## config.mk

```make
export PLATFORM = asap7
export DESIGN_NAME = cpu_branch_resolver
export DESIGN_NICKNAME = d
export VERILOG_FILES = /design/src/rtl/cpu_branch_resolver.sv
export SDC_FILE = /design/constraint.sdc
export NUM_CORES = 1
export LEC_CHECK = 0
export BUFFER_PORTS_ARGS = -buffer_cell BUFx4_ASAP7_75t_R
export CORE_UTILIZATION = 36
export CORNER = TC
export CTS_CLUSTER_DIAMETER = 5
export DETAILED_ROUTE_END_ITERATION = 10
export PLACE_DENSITY = 0.65
export SYNTH_ARGS = -nofsm -noshare
export SYNTH_HDL_FRONTEND = slang
export SYNTH_SLANG_ARGS = --single-unit
export TNS_END_PERCENT = 10
```

## constraint.sdc

```tcl
# times in ps, capacitances in fF
create_clock -name clk -period 1440 [get_ports clk]
set_clock_uncertainty 15 [all_clocks]
set_input_delay 72 -clock clk [delete_from_list [all_inputs] [get_ports clk]]
set_output_delay 72 -clock clk [all_outputs]
set_load 2 [all_outputs]
```

## src/rtl/cpu_branch_resolver.sv

```systemverilog
// cpu_branch_resolver: in-order branch prediction queue. Fetch pushes
// predictions and execute resolves them oldest-first. Each resolve produces
// a registered predictor-training pulse and, on a mispredict, a redirect.
// A mispredict also discards every younger entry still in the queue.
//
// Optional feature: define CPU_BRANCH_RESOLVER_STATS_EN to enable the
// resolved-branch and mispredict counters. When it is undefined, both stat
// outputs are tied to 0.
module cpu_branch_resolver #(
  parameter int XLEN        = 32,
  parameter int DEPTH_WIDTH = 2,
  parameter int CNT_WIDTH   = 32
) (
  input  logic                 clk,
  input  logic                 rst,
  input  logic                 pred_valid,
  output logic                 pred_ready,
  input  logic [XLEN-1:0]      pred_addr,
  input  logic                 pred_taken,
  input  logic [XLEN-1:0]      pred_target,
  input  logic                 resolve_valid,
  input  logic                 resolve_taken,
  input  logic [XLEN-1:0]      resolve_target,
  input  logic                 flush,
  output logic                 update,
  output logic [XLEN-1:0]      update_addr,
  output logic                 update_taken,
  output logic                 mispredict,
  output logic [XLEN-1:0]      redirect_pc,
  output logic                 empty,
  output logic [CNT_WIDTH-1:0] stat_branches,
  output logic [CNT_WIDTH-1:0] stat_mispredicts
);

  localparam int DEPTH = 1 << DEPTH_WIDTH;
  localparam logic [DEPTH_WIDTH:0]   FULL_COUNT = (DEPTH_WIDTH+1)'(DEPTH);
  localparam logic [DEPTH_WIDTH:0]   CNT_ONE    = (DEPTH_WIDTH+1)'(1);
  localparam logic [DEPTH_WIDTH-1:0] PTR_ONE    = DEPTH_WIDTH'(1);
  localparam logic [XLEN-1:0]        PC_STEP    = XLEN'(4);

  // Queue storage. There is no reset: an entry is meaningful only while
  // count covers it.
  logic [XLEN-1:0] addr_mem   [DEPTH];
  logic            taken_mem  [DEPTH];
  logic [XLEN-1:0] target_mem [DEPTH];

  logic [DEPTH_WIDTH-1:0] head_reg, tail_reg;
  logic [DEPTH_WIDTH:0]   count_reg, count_next;

  logic            push_fire, pop_fire, mis_fire;
  logic [XLEN-1:0] head_addr, head_target;
  logic            head_taken;

  assign head_addr   = addr_mem[head_reg];
  assign head_taken  = taken_mem[head_reg];
  assign head_target = target_mem[head_reg];

  // Refuse pushes when full, even when a pop happens in the same cycle, and
  // during a flush.
  assign pred_ready = (count_reg != FULL_COUNT) && !flush;
  assign push_fire  = pred_valid && pred_ready;
  // A resolve with nothing outstanding is a protocol error and is ignored.
  assign pop_fire   = resolve_valid && (count_reg != '0);
  assign mis_fire   = pop_fire &&
                      ((head_taken != resolve_taken) ||
                       (resolve_taken && (head_target != resolve_target)));
  assign empty      = (count_reg == '0);

  // Occupancy after a normal push/pop; flushes override this in the register.
  always_comb begin
    count_next = count_reg;
    if (push_fire && !pop_fire) begin
      count_next = count_reg + CNT_ONE;
    end else if (pop_fire && !push_fire) begin
      count_next = count_reg - CNT_ONE;
    end
  end

  // Write accepted predictions. A push that coincides with a mispredict is
  // younger than the bad branch, so it is dropped.
  always_ff @(posedge clk) begin
    if (push_fire && !mis_fire) begin
      addr_mem[tail_reg]   <= pred_addr;
      taken_mem[tail_reg]  <= pred_taken;
      target_mem[tail_reg] <= pred_target;
    end
  end

  // Pointer and occupancy bookkeeping, including both flavours of flush.
  always_ff @(posedge clk) begin
    if (rst) begin
      head_reg  <= '0;
      tail_reg  <= '0;
      count_reg <= '0;
    end else if (mis_fire || flush) begin
      // Pushes are blocked by flush or dropped by a mispredict, so tail stays
      // where it is and the queue collapses onto it.
      head_reg  <= tail_reg;
      count_reg <= '0;
    end else begin
      if (pop_fire) begin
        head_reg <= head_reg + PTR_ONE;
      end
      if (push_fire) begin
        tail_reg <= tail_reg + PTR_ONE;
      end
      count_reg <= count_next;
    end
  end

  // Registered training and redirect outputs, one cycle after the pop.
  always_ff @(posedge clk) begin
    if (rst) begin
      update       <= 1'b0;
      mispredict   <= 1'b0;
      update_addr  <= '0;
      update_taken <= 1'b0;
      redirect_pc  <= '0;
    end else begin
      update     <= pop_fire;
      mispredict <= mis_fire;
      if (pop_fire) begin
        update_addr  <= head_addr;
        update_taken <= resolve_taken;
      end
      if (mis_fire) begin
        redirect_pc <= resolve_taken ? resolve_target : (head_addr + PC_STEP);
      end
    end
  end

`ifdef CPU_BRANCH_RESOLVER_STATS_EN
  localparam logic [CNT_WIDTH-1:0] STAT_ONE = CNT_WIDTH'(1);
  logic [CNT_WIDTH-1:0] stat_branches_reg, stat_mispredicts_reg;

  // Performance counters advance at the pop edge and wrap naturally.
  always_ff @(posedge clk) begin
    if (rst) begin
      stat_branches_reg    <= '0;
      stat_mispredicts_reg <= '0;
    end else begin
      if (pop_fire) begin
        stat_branches_reg <= stat_branches_reg + STAT_ONE;
      end
      if (mis_fire) begin
        stat_mispredicts_reg <= stat_mispredicts_reg + STAT_ONE;
      end
    end
  end

  assign stat_branches    = stat_branches_reg;
  assign stat_mispredicts = stat_mispredicts_reg;
`else
  assign stat_branches    = '0;
  assign stat_mispredicts = '0;
`endif

endmodule

```

## asap7_excerpts/config.mk

```make
# Some lines of asap7/config.mk
# The design's config.mk overrides what is set with ?=.
export DONT_USE_CELLS          = *x1p*_ASAP7* *xp*_ASAP7*
export DONT_USE_CELLS          += SDF* ICG*
export PLACE_DENSITY ?= 0.60
export MIN_ROUTING_LAYER       ?= M2
export MIN_CLK_ROUTING_LAYER   ?= M4
export MAX_ROUTING_LAYER       ?= M7
```

## asap7_excerpts/tech.lef

```lef
# Some lines of asap7/lef/asap7_tech_1x_201209.lef
LAYER M2
  TYPE ROUTING ;
  DIRECTION HORIZONTAL ;
  WIDTH 0.018 ;
  PITCH 0.045 0.036 ;
END M2
LAYER M3
  TYPE ROUTING ;
  DIRECTION VERTICAL ;
  PITCH 0.036 ;
  WIDTH 0.018 ;
END M3
LAYER M4
  TYPE ROUTING ;
  DIRECTION HORIZONTAL ;
  PITCH 0.048 ;
  WIDTH 0.024 ;
END M4
LAYER M5
  TYPE ROUTING ;
  DIRECTION VERTICAL ;
  PITCH 0.048 ;
  WIDTH 0.024 ;
END M5
LAYER M6
  TYPE ROUTING ;
  DIRECTION HORIZONTAL ;
  PITCH 0.064 ;
  WIDTH 0.032 ;
END M6
LAYER M7
  TYPE ROUTING ;
  DIRECTION VERTICAL ;
  PITCH 0.064 ;
  WIDTH 0.032 ;
  TYPE ROUTING ;
  DIRECTION VERTICAL ;
END M7
# Some lines of asap7/lef/asap7sc7p5t_28_R_1x_220121a.lef
SITE asap7sc7p5t
  CLASS CORE ;
  SIZE 0.054 BY 0.270 ;
END asap7sc7p5t
```

## asap7_excerpts/setRC.tcl

```tcl
# Some lines of asap7/setRC.tcl
# kohm/um and fF/um, for estimates until the routed wires are extracted.
set_layer_rc -layer M2 -resistance 4.62311E-02 -capacitance 1.84542E-01
set_layer_rc -layer M3 -resistance 3.63251E-02 -capacitance 1.53955E-01
set_layer_rc -layer M4 -resistance 2.03083E-02 -capacitance 1.89434E-01
set_layer_rc -layer M5 -resistance 1.93005E-02 -capacitance 1.71593E-01
set_layer_rc -layer M6 -resistance 1.18619E-02 -capacitance 1.76146E-01
set_layer_rc -layer M7 -resistance 1.25311E-02 -capacitance 1.47030E-01
set_wire_rc -signal -resistance 3.23151E-02 -capacitance 1.73323E-01
set_wire_rc -clock -resistance 5.13971E-02 -capacitance 1.44549E-01
```

## asap7_excerpts/cells.lib

```liberty
/* Parts of the Liberty data used for synthesis and timing (excerpt, values as in the source).
   Cells: for some kinds of gate, the type with the most instances after synthesis of run 1. It also
   covers part of the worst setup path after layout of run 1. Delay tables are given for some arcs
   of that path. Units and nominal conditions, the same in each file, are given once. Other cells,
   attributes and tables are omitted. */
/* asap7/lib/NLDM/asap7sc7p5t_AO_RVT_TT_nldm_211120.lib.gz */
library (asap7sc7p5t_AO_RVT_TT_nldm_211120) {
  delay_model : table_lookup;
  capacitive_load_unit (1,ff);
  leakage_power_unit : "1pW";
  time_unit : "1ps";
  voltage_unit : "1V";
  nom_temperature : 25;
  nom_voltage : 0.7;
  operating_conditions (PVT_0P7V_25C) {
    process : 1;
    temperature : 25;
    voltage : 0.7;
  }
  cell (AO21x1_ASAP7_75t_R) {
    area : 0.08748;
    leakage_power () {
      value : 121.333;
    }
    pin (Y) {
      direction : output;
      function : "(A1 * A2) + (B)";
    }
    pin (A1) {
      direction : input;
      capacitance : 0.556025;
    }
    pin (A2) {
      direction : input;
      capacitance : 0.57002;
    }
    pin (B) {
      direction : input;
      capacitance : 0.570737;
    }
  }
}
/* asap7/lib/NLDM/asap7sc7p5t_INVBUF_RVT_TT_nldm_220122.lib.gz */
library (asap7sc7p5t_INVBUF_RVT_TT_nldm_211120) {
  lu_table_template (delay_template_7x7_x1) {
    variable_1 : input_net_transition;
    variable_2 : total_output_net_capacitance;
  }
  cell (BUFx3_ASAP7_75t_R) {
    area : 0.08748;
    pin (Y) {
      direction : output;
      function : "A";
      timing () {
        related_pin : "A";
        timing_sense : positive_unate;
        timing_type : combinational;
        cell_fall (delay_template_7x7_x1) {
          index_1 ("5, 10, 20, 40, 80, 160, 320");
          index_2 ("1.44, 2.88, 5.76, 11.52, 23.04, 46.08, 92.16");
          values ( \
            "16.6395, 18.8667, 22.6254, 29.2754, 41.9648, 67.0208, 116.975", \
            "18.3329, 20.5664, 24.3236, 30.9962, 43.6936, 68.7655, 118.733", \
            "22.0225, 24.2364, 27.9728, 34.4761, 47.1618, 72.2073, 122.171", \
            "28.2286, 30.5576, 34.4179, 41.1153, 53.6814, 78.6843, 128.637", \
            "36.802, 39.3076, 43.3931, 50.3196, 63.009, 88.0221, 137.98", \
            "48.5232, 51.374, 55.7983, 62.9923, 75.8811, 100.929, 150.946", \
            "64.3952, 67.6884, 72.6856, 80.5673, 93.6845, 118.575, 168.232" \
          );
        }
      }
    }
    pin (A) {
      direction : input;
      capacitance : 0.62959;
    }
  }
  cell (INVx1_ASAP7_75t_R) {
    area : 0.04374;
    leakage_power () {
      value : 51.1588;
    }
    pin (Y) {
      direction : output;
      function : "!A";
    }
    pin (A) {
      direction : input;
      capacitance : 0.619928;
    }
  }
}
/* asap7/lib/NLDM/asap7sc7p5t_SEQ_RVT_TT_nldm_220123.lib */
library (asap7sc7p5t_SEQ_RVT_TT_nldm_220123) {
  cell (DFFHQNx1_ASAP7_75t_R) {
    area : 0.2916;
    leakage_power () {
      value : 229.737;
    }
    pin (QN) {
      direction : output;
      function : "IQN";
    }
    pin (CLK) {
      direction : input;
      capacitance : 0.474736;
    }
    pin (D) {
      direction : input;
      capacitance : 0.558822;
    }
    ff (IQN,IQNN) {
      clocked_on : "CLK";
      next_state : "!D";
    }
  }
}
/* asap7/lib/NLDM/asap7sc7p5t_SIMPLE_RVT_TT_nldm_211120.lib.gz */
library (asap7sc7p5t_SIMPLE_RVT_TT_nldm_211120) {
  lu_table_template (delay_template_7x7_x1) {
    variable_1 : input_net_transition;
    variable_2 : total_output_net_capacitance;
  }
  cell (OR3x1_ASAP7_75t_R) {
    area : 0.08748;
    pin (Y) {
      direction : output;
      function : "(A) + (B) + (C)";
      timing () {
        related_pin : "B";
        timing_sense : positive_unate;
        timing_type : combinational;
        cell_fall (delay_template_7x7_x1) {
          index_1 ("5, 10, 20, 40, 80, 160, 320");
          index_2 ("0.72, 1.44, 2.88, 5.76, 11.52, 23.04, 46.08");
          values ( \
            "27.4302, 31.0292, 36.947, 47.2419, 66.3424, 103.807, 178.462", \
            "28.5706, 32.1562, 38.094, 48.3869, 67.5059, 104.964, 179.622", \
            "30.9661, 34.5532, 40.4876, 50.7821, 69.9154, 107.366, 182.025", \
            "35.4464, 39.0772, 45.0603, 55.3883, 74.5117, 111.955, 186.613", \
            "42.1911, 46.0072, 52.2006, 62.8343, 82.1971, 119.682, 194.327", \
            "52.2049, 56.285, 62.7755, 73.5906, 93.0974, 131.046, 205.641", \
            "67.7803, 72.1708, 79.2073, 90.3937, 110.074, 147.822, 223.104" \
          );
        }
      }
    }
    pin (A) {
      direction : input;
      capacitance : 0.591509;
    }
    pin (B) {
      direction : input;
      capacitance : 0.553062;
    }
    pin (C) {
      direction : input;
      capacitance : 0.553348;
    }
  }
}
```

# Use of the excerpt's cells after synthesis of run 1
[synth_cells_by_type]
columns = ["cell", "count", "total_area_um2"]
rows = [
  ["AO21x1", 361, 31.580],
  ["INVx1", 341, 14.915],
  ["DFFHQNx1", 336, 97.978],
  ["BUFx3", 30, 2.624],
  ["OR3x1", 29, 2.537],
  ["other types (35)", 1044, 100.617],
  ["all cells", 2141, 250.251],
]

# Cell delays on the worst setup path of the routed design of run 1
# Extracted parasitics: loads include the wires, and delays are computed at the effective capacitance, not at the whole load.
[layout_launch]
path_type = "reg2reg"
launch_clock_arrival_ps = 91.5
[layout_path_arcs]
columns = ["cell", "arc", "edges", "wire_delay_in_ps", "in_slew_ps", "fanout", "load_fF", "arc_delay_ps", "t_out_ps"]
rows = [
  ["DFFHQNx2", "CLK->QN", "rise->rise", 0.0, 10.7, 41, 33.23, 122.3, 213.7],
  ["INVx2", "A->Y", "rise->fall", 18.4, 178.9, 38, 28.36, 100.9, 333.0],
  ["BUFx3", "A->Y", "fall->fall", 4.6, 142.6, 36, 29.67, 75.6, 413.2],
  ["OA211x2", "C->Y", "fall->fall", 3.8, 81.9, 2, 1.84, 65.7, 482.8],
  ["OR3x1", "B->Y", "fall->fall", 0.1, 19.0, 1, 0.53, 29.8, 512.7],
  ["AO221x1", "B2->Y", "fall->fall", 0.0, 10.5, 1, 0.74, 28.9, 541.7],
  ["OR5x1", "E->Y", "fall->fall", 0.1, 12.2, 1, 0.66, 46.6, 588.3],
  ["OR4x1", "D->Y", "fall->fall", 0.0, 15.4, 3, 2.95, 49.5, 637.9],
  ["OAI21x1", "A2->Y", "fall->rise", 0.3, 30.0, 3, 3.60, 28.1, 666.3],
  ["BUFx6f", "A->Y", "rise->rise", 0.2, 42.2, 127, 107.06, 69.2, 735.8],
  ["NAND2x1", "A->Y", "rise->fall", 63.3, 259.9, 1, 0.66, 18.8, 817.9],
  ["BUFx3", "A->Y", "fall->fall", 0.0, 32.7, 66, 58.96, 79.1, 897.1],
  ["AO21x1", "A2->Y", "fall->fall", 26.5, 172.2, 1, 0.84, 46.2, 969.7],
]
[layout_capture]
t_arrival_ps = 969.8
required_ps = 1506.3
setup_slack_ps = 536.5

==> flow_summary_export.csv, run 1 <==
group,metric,value,unit
routing,antenna_left,0,
pwr,p_int,708,uW
hold_path,hold_depth,3,
critical_path,cp.required,1506,ps
yosys,syn_area,250,um2
yosys,yosysSeqAreaShare,39.2,%
placed_design,place_inst,2409,
yosys,ys_warn_count,1,
yosys,synth.most_common_cell,"AO21x1",
cts,clockBufferDepth,3,
sta,finalSetupViolCount,0,
floorplan,ios,236,
yosys,synth_cell_types,40,
cts,numCtsBuffers,39,
yosys,syn_avg_cell_area,0.117,um2
routing,wirelength,6.47,mm
cts,clock-sinks,336,
routing,firstDrtPassIters,4,
layout,fin_cells,2484,
sta,final_max_slew_viol_count,0,
routing,avgViaCountPerCell,7.45,
critical_path,r2r_cells,12,
pwr,p_sw,260,uW
yosys,synth_flop_cell,"DFFHQNx1",
layout,drive_above_1_share,25.2,%
sta,worstMarginPinSlew,260,ps
global_route,grt_max_degree,211,
sta,min_period,903,ps
yosys,synth_top_cell_area_share,39.2,%
floorplan,die_h,28.4,um
cts,cts_tree,"done",
sta,fmax,1.11,GHz
pwr,power_density,3460,mW/mm2
placed_design,dp_hpwl,4.28,mm
layout,reg.largest.list,"addr_mem: 128 flops, target_mem: 128 flops",
yosys,yosys.area.top_type,"DFFHQNx1",
sta,period_share,62.7,%
pwr,p_total,969,uW
pwr,p_leak,264,nW
cts,cts_resized,0,
yosys,synth_area_leaders,"DFFHQNx1 (39%), AO21x1 (13%), AND3x1 (10%)",
routing,wl_per_cell,2.60,um
sta,max-slew-margin-rel,18.8,%
floorplan,rows,97,
layout,synthToLayoutAreaGrowth,12.0,%
critical_path,crit_path_end_kind,"register",
routing,wl_m4,853,um
floorplan,die-area,805,um2
floorplan,initial_core_util,36.3,%
placed_design,place.gp.congestion,0.568,
cts,path_clk_slew,13,ps
layout,layout.nets,2314,
routing,drt_iter0_markers,522,
pwr,switching_share,26.9,%
pwr,power_frac_comb,22.2,%
sta,tns,0,ps
cts,post-cts-setup-buffers,0,
cts,cts_root_buf,"BUFx8",
hold_path,hold_path.class,"input pin to register",
cts,insertion_delay,94,ps
floorplan,core,689,um2
floorplan,die_x,28.4,um
yosys,syn_inst,2141,
critical_path,crit_path_start_kind,"register",
routing,m2Wirelength,2.54,mm
placed_design,port_buffers,171,
layout,fillers,3413,
critical_path,critPathArrivalTime,970,ps
global_route,grt_pass1_vias,16200,
job,drv_cap,0,
routing,route.m3.wl,2.88,mm
status,outcome,"complete, no violations",
yosys,ys_top_cells_by_count,"AO21x1 (361), INVx1 (341), DFFHQNx1 (336), AND3x1 (290), BUFx2 (187)",
cts,cts_hold_buffers,2,
cts,h-tree-depth,2,
layout,diodes,0,
pwr,pwr-share-seq,40.1,%
critical_path,crit_fanout,127,
placed_design,place_ws,606,ps
routing,vias,18500,
yosys,ys_async_sr_fraction,0,%
layout,fin_util,40.7,%
global_route,grt_overflow,0,
sta,hold_viol,0,
routing,route.detailed.drc,0,
critical_path,crit_type,"register to register",
pwr,pwr-share-clk,37.7,%
global_route,gr-usage-all-layers,9.35,%
sta,rsz0062_at_grt,"no",
global_route,grt_pass1_wl,9.38,mm
yosys,ys_seq_elements,336,
sta,setup_ws,537,ps
pwr,ir_drop,0.00125,V
power groups by stage:
stage                     logic (mW)  clock network (mW)  registers [mW]
final                          0.215               0.365           0.389
after CTS                      0.213               0.367           0.389
after global placement         0.210                   0           0.396
after floorplan                0.178                   0           0.392
after detailed placement       0.212                   0           0.396
after global routing           0.225               0.377           0.391
worst paths after layout:
| kind | start | end | slack (ps) |
|---|---|---|---|
| hold reg to reg | redirect_pc[21] | redirect_pc[21] | 47 |
| setup reg to reg | register | target_mem[3][24] | 537 |
| setup / recovery | register | target_mem[3][24] | 537 |
| hold / removal | pred_addr[31] | addr_mem[0][31] | 6 |
routing by layer:
| metal | share of wire, % | GRT usage, % | vias to the layer above |
|---|---|---|---|
| M1 | - | - | 7094 |
| M2 | 39 | 22.7 | 9991 |
| M3 | 45 | 17.4 | 1231 |
| M4 | 13 | 3.76 | 180 |
| M5 | 3.0 | 1.96 | 0 |
| M6 | 0 | 0 | 0 |
| M7 | 0 | 0 | - |
layout by cell type, fill, tap and decap left out, drive strengths merged, types with 2 or more instances in the layout:
cell type / count
AO211: 2
XOR2: 21
OR3: 29
AND5: 3
AO32: 2
XNOR2: 18
AND4: 3
OR5: 5
OAI22: 3
NOR3: 10
TIELO: 64
INV: 354
OA222: 2
AO21: 361
AO221: 3
CKINVDC: 3
OR2: 21
AND3: 290
AOI21: 10
AOI221: 2
NAND2: 149
OA22: 5
OAI21: 9
DFFHQN: 336
AND2: 57
OA211: 144
BUF: 249
OR4: 8
AO22: 3
AOI211: 3
NOR2: 45
OA21: 23
critical path, stage by stage, from the launching register on:
cell      delay, ps
DFFHQNx2        122
INVx2           101
BUFx3            76
OA211x2          66
OR3x1            30
AO221x1          29
OR5x1            47
OR4x1            49
OAI21x1          28
BUFx6f           69
NAND2x1          19
BUFx3            79
AO21x1           46
cell type report:
cell class | count | area [um2] | share of cell area (%)
Multi-Input combinational cell | 1235 | 119 | 42.6
Sequential cell | 336 | 98.0 | 35.0
Timing Repair Buffer | 193 | 20.3 | 7.26
Clock buffer | 56 | 15.6 | 5.56
Inverter | 342 | 15.0 | 5.35
Tap cell | 243 | 7.09 | 2.53
Tie cell | 64 | 2.80 | 0.999
Clock inverter | 15 | 2.22 | 0.791
logic make-up after synthesis:
group,synth area share (%)
and+or+nand+nor,22.1
AOI/OAI and AO/OA,23.0
xor gates and xnor gates,2.50
other,0.0175
DFF,39.2
buffers and inverters,13.2
stage by stage:
stage / cell area (um2) / hold WS, ps
finish: 280 / 5.96
global route: 280 / 0.844
CTS: 279 / 1.20
detailed placement: 261 / 46.8
global placement: 261 / 46.2
floorplan: 253 / 42.8
(Power assumes the default switching activity.)
==> inputs of run 2 (changes only) <==
ABC_AREA = 1   (was not set)
PLACE_DENSITY = 0.64   (was 0.65)
clock period = 900 ps   (was 1440 ps; I/O delays follow)
==> run 2 against run 1 <==
Against the previous run: the flow now finishes with violations (max-slew violations); wire length rose by 14%; non-clock buffer count rose by 194; power rose by 83%; worst hold slack got worse by 1.2 ps; clock power rose by 85%; sequential power rose by 58%; first-iteration DRC count fell by 60%; cell area rose by 22%.
==> flow_summary_export.csv, run 2 <==
group,metric,value,unit
placed_design,dp_hpwl,5.02,mm
pwr,power_density,5180,mW/mm2
cts,cts_tree,"done",
global_route,gr-usage-all-layers,9.39,%
cts,h-tree-depth,2,
critical_path,crit_fanout,130,
critical_path,critPathArrivalTime,821,ps
yosys,synth_compound_area_share,37.1,%
layout,layout_common_cells,"OAI21x1 (660), INVx1 (483), DFFHQNx1 (334)",
sta,rsz0062_at_grt,"no",
layout,synthToLayoutAreaGrowth,15.0,%
sta,min_period,753,ps
critical_path,crit_type,"register to register",
pwr,ir_drop,0.00180,V
floorplan,core,821,um2
sta,hold_viol,0,
yosys,yosysSeqAreaShare,32.9,%
yosys,synth_top_cell_area_share,32.9,%
routing,avgViaCountPerCell,7.00,
pwr,p_int,1.19,mW
yosys,syn_avg_cell_area,0.118,um2
hold_path,hold_path.class,"input pin to register",
placed_design,port_buffers,171,
cts,cts_resized,0,
routing,route.detailed.drc,0,
placed_design,place.gp.congestion,0.565,
cts,clock-sinks,336,
routing,route.m3.wl,3.62,mm
layout,diodes,0,
pwr,pwr-share-seq,34.7,%
critical_path,crit_path_end_kind,"register",
global_route,grt_max_degree,137,
critical_path,cp.required,968,ps
job,drv_cap,0,
yosys,synth_flop_cell,"DFFHQNx1",
global_route,grt_overflow,0,
pwr,pwr-share-clk,38.1,%
cts,path_clk_slew,14,ps
yosys,ys_seq_elements,336,
yosys,synth_fa_ha_area_share,0,%
yosys,synthXorXnorAreaFrac,0.539,%
global_route,grt_pass1_wl,11.1,mm
routing,wirelength,7.40,mm
yosys,synth_cell_types,37,
floorplan,die_x,30.8,um
routing,routed.top_layer,"M5",
sta,finalSetupViolCount,0,
routing,antenna_left,0,
yosys,syn_area,298,um2
layout,drive_above_1_share,22.3,%
status,outcome,"complete, but fails checks",
sta,final_max_slew_viol_count,29,
routing,wl_m4,655,um
yosys,ys_warn_count,1,
pwr,power_frac_comb,27.2,%
sta,period_share,83.7,%
layout,reg.largest.list,"addr_mem: 128 flops, target_mem: 128 flops",
yosys,syn_inst,2517,
cts,clockBufferDepth,3,
routing,firstDrtPassIters,4,
layout,layout.nets,2885,
global_route,grt_pass1_vias,20200,
yosys,ys_top_cells_by_count,"OAI21x1 (660), INVx1 (488), DFFHQNx1 (336), NOR2x1 (220), NAND2x1 (174)",
cts,numCtsBuffers,47,
routing,vias,21600,
yosys,yosys.area.top_type,"DFFHQNx1",
floorplan,initial_core_util,36.3,%
cts,post-cts-setup-buffers,0,
cts,cts_root_buf,"BUFx8",
status,failed_checks,"max-slew violations",
cts,insertion_delay,102,ps
critical_path,crit_path_start_kind,"register",
sta,max-slew-margin-rel,-3.34,%
routing,m2Wirelength,2.89,mm
sta,fmax,1.33,GHz
yosys,synth_area_leaders,"DFFHQNx1 (33%), OAI21x1 (26%), INVx1 (7.2%)",
pwr,p_sw,581,uW
routing,wl_per_cell,2.40,um
sta,tns,0,ps
routing,drt_iter0_markers,211,
yosys,synth-simple-area-share,14.8,%
cts,cts_hold_buffers,190,
pwr,p_leak,299,nW
yosys,synth_comb_area_leader,"compound AO/OA/AOI/OAI gates",
floorplan,ios,236,
pwr,p_total,1.77,mW
floorplan,die-area,946,um2
yosys,ys_async_sr_fraction,0,%
floorplan,die_h,30.8,um
sta,worstMarginPinSlew,331,ps
yosys,synth.most_common_cell,"OAI21x1",
pwr,switching_share,32.8,%
floorplan,rows,106,
layout,final_common_cell,"OAI21x1",
run 2: logic make-up after synthesis:
kind of cell	Yosys count
and+or+nand+nor	475
DFF	336
AOI/OAI and AO/OA	970
other	1
buffers and inverters	725
xor gates and xnor gates	10
run 2: power groups by stage:
stage	clock, mW	sequential (mW)	combinational (mW)
detailed placement	0	0.627	0.465
CTS	0.680	0.615	0.481
global route	0.698	0.618	0.508
finish	0.676	0.615	0.482
floorplan	0	0.622	0.414
global placement	0	0.625	0.458
run 2: cell type report:
| type | instances | area, um2 |
|---|---|---|
| fill | 4101 | 479 |
| inverter | 491 | 21.7 |
| clock inverter | 24 | 3.31 |
| multi-input combinational | 1455 | 156 |
| clock buffer | 61 | 18.0 |
| tap | 266 | 7.76 |
| timing repair buffer | 387 | 34.4 |
| tie | 64 | 2.80 |
| sequential | 336 | 98.0 |
run 2: worst paths after layout:
check	cells past startpoint	end	slack [ps]	start
worst max-delay path	16	addr_mem[2][8]	147	register
worst max register to register	16	addr_mem[2][8]	147	register
worst min register to register	3	addr_mem[3][25]	45	addr_mem[3][25]
worst min-delay path	5	addr_mem[2][18]	5	pred_addr[18]
run 2: worst max-delay path, cell delays in order, from the launching register on:
cell,delay [ps]
DFFHQNx3,76
BUFx10,40
BUFx24,60
BUFx3,100
OAI21x1,32
NOR2x1,17
OAI21x1,16
NAND2x1,13
NOR2x1,14
NAND2x1,11
NOR2x1,14
NAND3x1,13
OAI21x1,21
NAND2x2,18
BUFx10,35
OAI21x1,48
OAI21x1,18
run 2: metrics by stage:
stage	util [%]	instance area, um2	hold slack [ps]	setup WS [ps]	instances
floorplan	-	300	37.5	475	2580
global placement	37.3	306	44.1	250	2806
detailed placement	37.3	306	44.6	232	2806
CTS	41.6	342	0.0303	239	3081
global route	41.7	342	0.211	147	3084
finish	41.7	342	4.78	147	3084
run 2: layer usage:
layer / global-route usage, % / vias up
M5: 2.05 / 0
M3: 19.4 / 1100
M4: 2.20 / 207
M1: - / 8375
M2: 21.9 / 11900
M6: 0 / 0
M7: 0 / -
==> inputs of run 3 (changes only) <==
ABC_AREA = 0   (was 1)
PLACE_DENSITY = 0.65   (was 0.64)
clock period = 715 ps   (was 900 ps; I/O delays follow)
==> run 3 against run 2 <==
Against the previous run: the flow now finishes without violations; power increased by 13%; maximum frequency up 16%; worst hold slack improved by 0.55 ps; first-iteration DRC count grew 120%; non-clock buffer count fell by 13; register-to-register slack lost 82 ps; clock-buffer cell count shrank 8; clock power up 13%; combinational power down 6.6%; flip-flop and latch count is the same; largest cell class unchanged.
==> flow_summary_export.csv, run 3 (same netlist as run 1, synthesis figures left out) <==
group,metric,value,unit
status,outcome,"complete, no violations",
floorplan,ios,236,
floorplan,die-area,805,um2
placed_design,port_buffers,171,
cts,path_clk_slew,13,ps
routing,antenna_left,0,
cts,numCtsBuffers,40,
critical_path,cp.required,776,ps
layout,layout.nets,2496,
global_route,grt_pass1_vias,17300,
layout,reg.largest.list,"addr_mem: 128 flops, target_mem: 128 flops",
critical_path,crit_slowest_cell,"DFFHQNx3",
cts,cts_tree,"done",
floorplan,initial_core_util,36.3,%
sta,fmax,1.54,GHz
global_route,grt_max_degree,132,
placed_design,post_dp_cell_area,263,um2
global_route,grt_pass1_wl,9.76,mm
critical_path,ff2ff_setup_slack,65,ps
routing,vias,19400,
layout,synthToLayoutAreaGrowth,17.8,%
layout,final_common_cell,"AO21x1",
sta,finalSetupViolCount,0,
sta,hold_viol,0,
pwr,p_leak,279,nW
routing,route.detailed.drc,0,
routing,firstDrtPassIters,6,
floorplan,die_x,28.4,um
placed_design,dp_hpwl,4.41,mm
global_route,grt_overflow,0,
critical_path,cp-endpoint,"target_mem[2][19]",
routing,wirelength,6.65,mm
layout,drive_above_1_share,30.8,%
layout,layout_common_cells,"AO21x1 (361), INVx1 (340), DFFHQNx1 (334)",
critical_path,crit_path_start_kind,"register",
routing,drt_iter0_markers,456,
critical_path,crit_cells,10,
cts,cts_root_buf,"BUFx8",
routing,avgViaCountPerCell,7.28,
layout,diodes,0,
critical_path,crit_fanout,131,
sta,final_max_slew_viol_count,0,
cts,h-tree-depth,2,
pwr,p_total,2.00,mW
floorplan,rows,97,
critical_path,r2r_cells,10,
cts,clock-sinks,336,
critical_path,cp_common_cell,"AO21x1",
global_route,gr-usage-all-layers,9.63,%
routing,wl_per_cell,2.49,um
cts,clockBufferDepth,3,
pwr,ir_drop,0.00223,V
job,drv_cap,0,
critical_path,crit_type,"register to register",
floorplan,core,689,um2
sta,tns,0,ps
placed_design,place.gp.congestion,0.581,
sta,max-slew-margin-rel,32.4,%
floorplan,die_h,28.4,um
sta,min_period,650,ps
layout,stdcell_area,295,um2
critical_path,critical_path_buf_inv_count,2,
sta,period_share,91.0,%
critical_path,cp_slowest_stage_delay,104,ps
cts,insertion_delay,96,ps
critical_path,crit_path_end_kind,"register",
critical_path,path_delay_family,"compound AO/OA/AOI/OAI gates",
cts,post-cts-setup-buffers,0,
sta,rsz0062_at_grt,"no",
critical_path,crit_chain,"BUFx6f -> OA211x2 -> AO21x1 -> XOR2x2 -> OR4x1 -> OR5x1 -> OAI21x1 -> BUFx10 -> AND3x1 -> AO21x1",
sta,worstMarginPinSlew,216,ps
hold_path,hold_path.class,"input pin to register",
pwr,power_density,6770,mW/mm2
critical_path,critPathArrivalTime,711,ps
critical_path,r2r_end,"target_mem[2][19]",
==> run 3: cell count changes in the layout (fill, tap and decap cells not counted), moves of 15 or more <==
cell and delta:
AOI21x1 -89, OA21x2 -73, NAND2x1 -25, OA211x2 +144
NOR2x1 -175, XOR2x2 +15, OR2x2 +18, AND2x2 +32
AND3x1 +276, AO21x1 +279, OAI21x1 -651, OR3x1 +21
BUFx2 -16, INVx1 -143
==> run 3: repair_timing <==
item                      in CTS  in global routing
gates resized for setup        0                  0
hold buffers                 175                  0
hold endpoints to repair     295                  0
==> run 3: layout make-up <==
class | count | area, um2
fill | 3458 | 394
multi-input combinational | 1235 | 119
sequential | 336 | 98.0
timing repair buffer | 374 | 33.5
clock buffer | 53 | 15.5
inverter | 342 | 15.0
tap | 243 | 7.09
clock inverter | 21 | 3.63
tie | 64 | 2.80
==> run 3: metal layers <==
| layer | global-route usage, % | vias up | wire [um] |
|---|---|---|---|
| M6 | 0 | 0 | 0 |
| M1 | - | 7460 | - |
| M2 | 23.3 | 10400 | 2580 |
| M5 | 1.81 | 0 | 173 |
| M3 | 18.6 | 1353 | 3010 |
| M7 | 0 | - | 0 |
| M4 | 3.26 | 183 | 883 |
==> run 3: report_power, final <==
group	internal (mW)	switching [mW]
clock	0.479	0.287
combinational	0.241	0.209
sequential	0.727	0.0546
==> run 3: worst reg2reg max path: stages (launching register included) <==
cell,delay [ps]
DFFHQNx3,104
BUFx6f,44
OA211x2,89
AO21x1,32
XOR2x2,31
OR4x1,36
OR5x1,60
OAI21x1,48
BUFx10,49
AND3x1,108
AO21x1,17
==> run 3: how the worst min path moves through the flow <==
stage | startpoint | to | depth (start not counted)
6_report | pred_addr[14] | addr_mem[2][14] | 5
5_1_grt | resolve_target[24] | redirect_pc[24] | 4
4_1_cts | resolve_target[6] | redirect_pc[6] | 4
3_5_place_dp | redirect_pc[30] | redirect_pc[30] | 1
3_3_place_gp | redirect_pc[30] | redirect_pc[30] | 1
2_1_floorplan | rst | mispredict | 1
==> run 3: stage by stage <==
step	util, %	setup WS (ps)	hold WS, ps	std cells
after floorplan	-	230	18.2	2204
after CTS	42.8	89.1	0.104	2668
after global routing	42.8	52.9	0.190	2668
after global placement	38.2	94.7	46.3	2419
final	42.8	64.7	5.33	2668
after detailed placement	38.2	90.9	47.1	2419
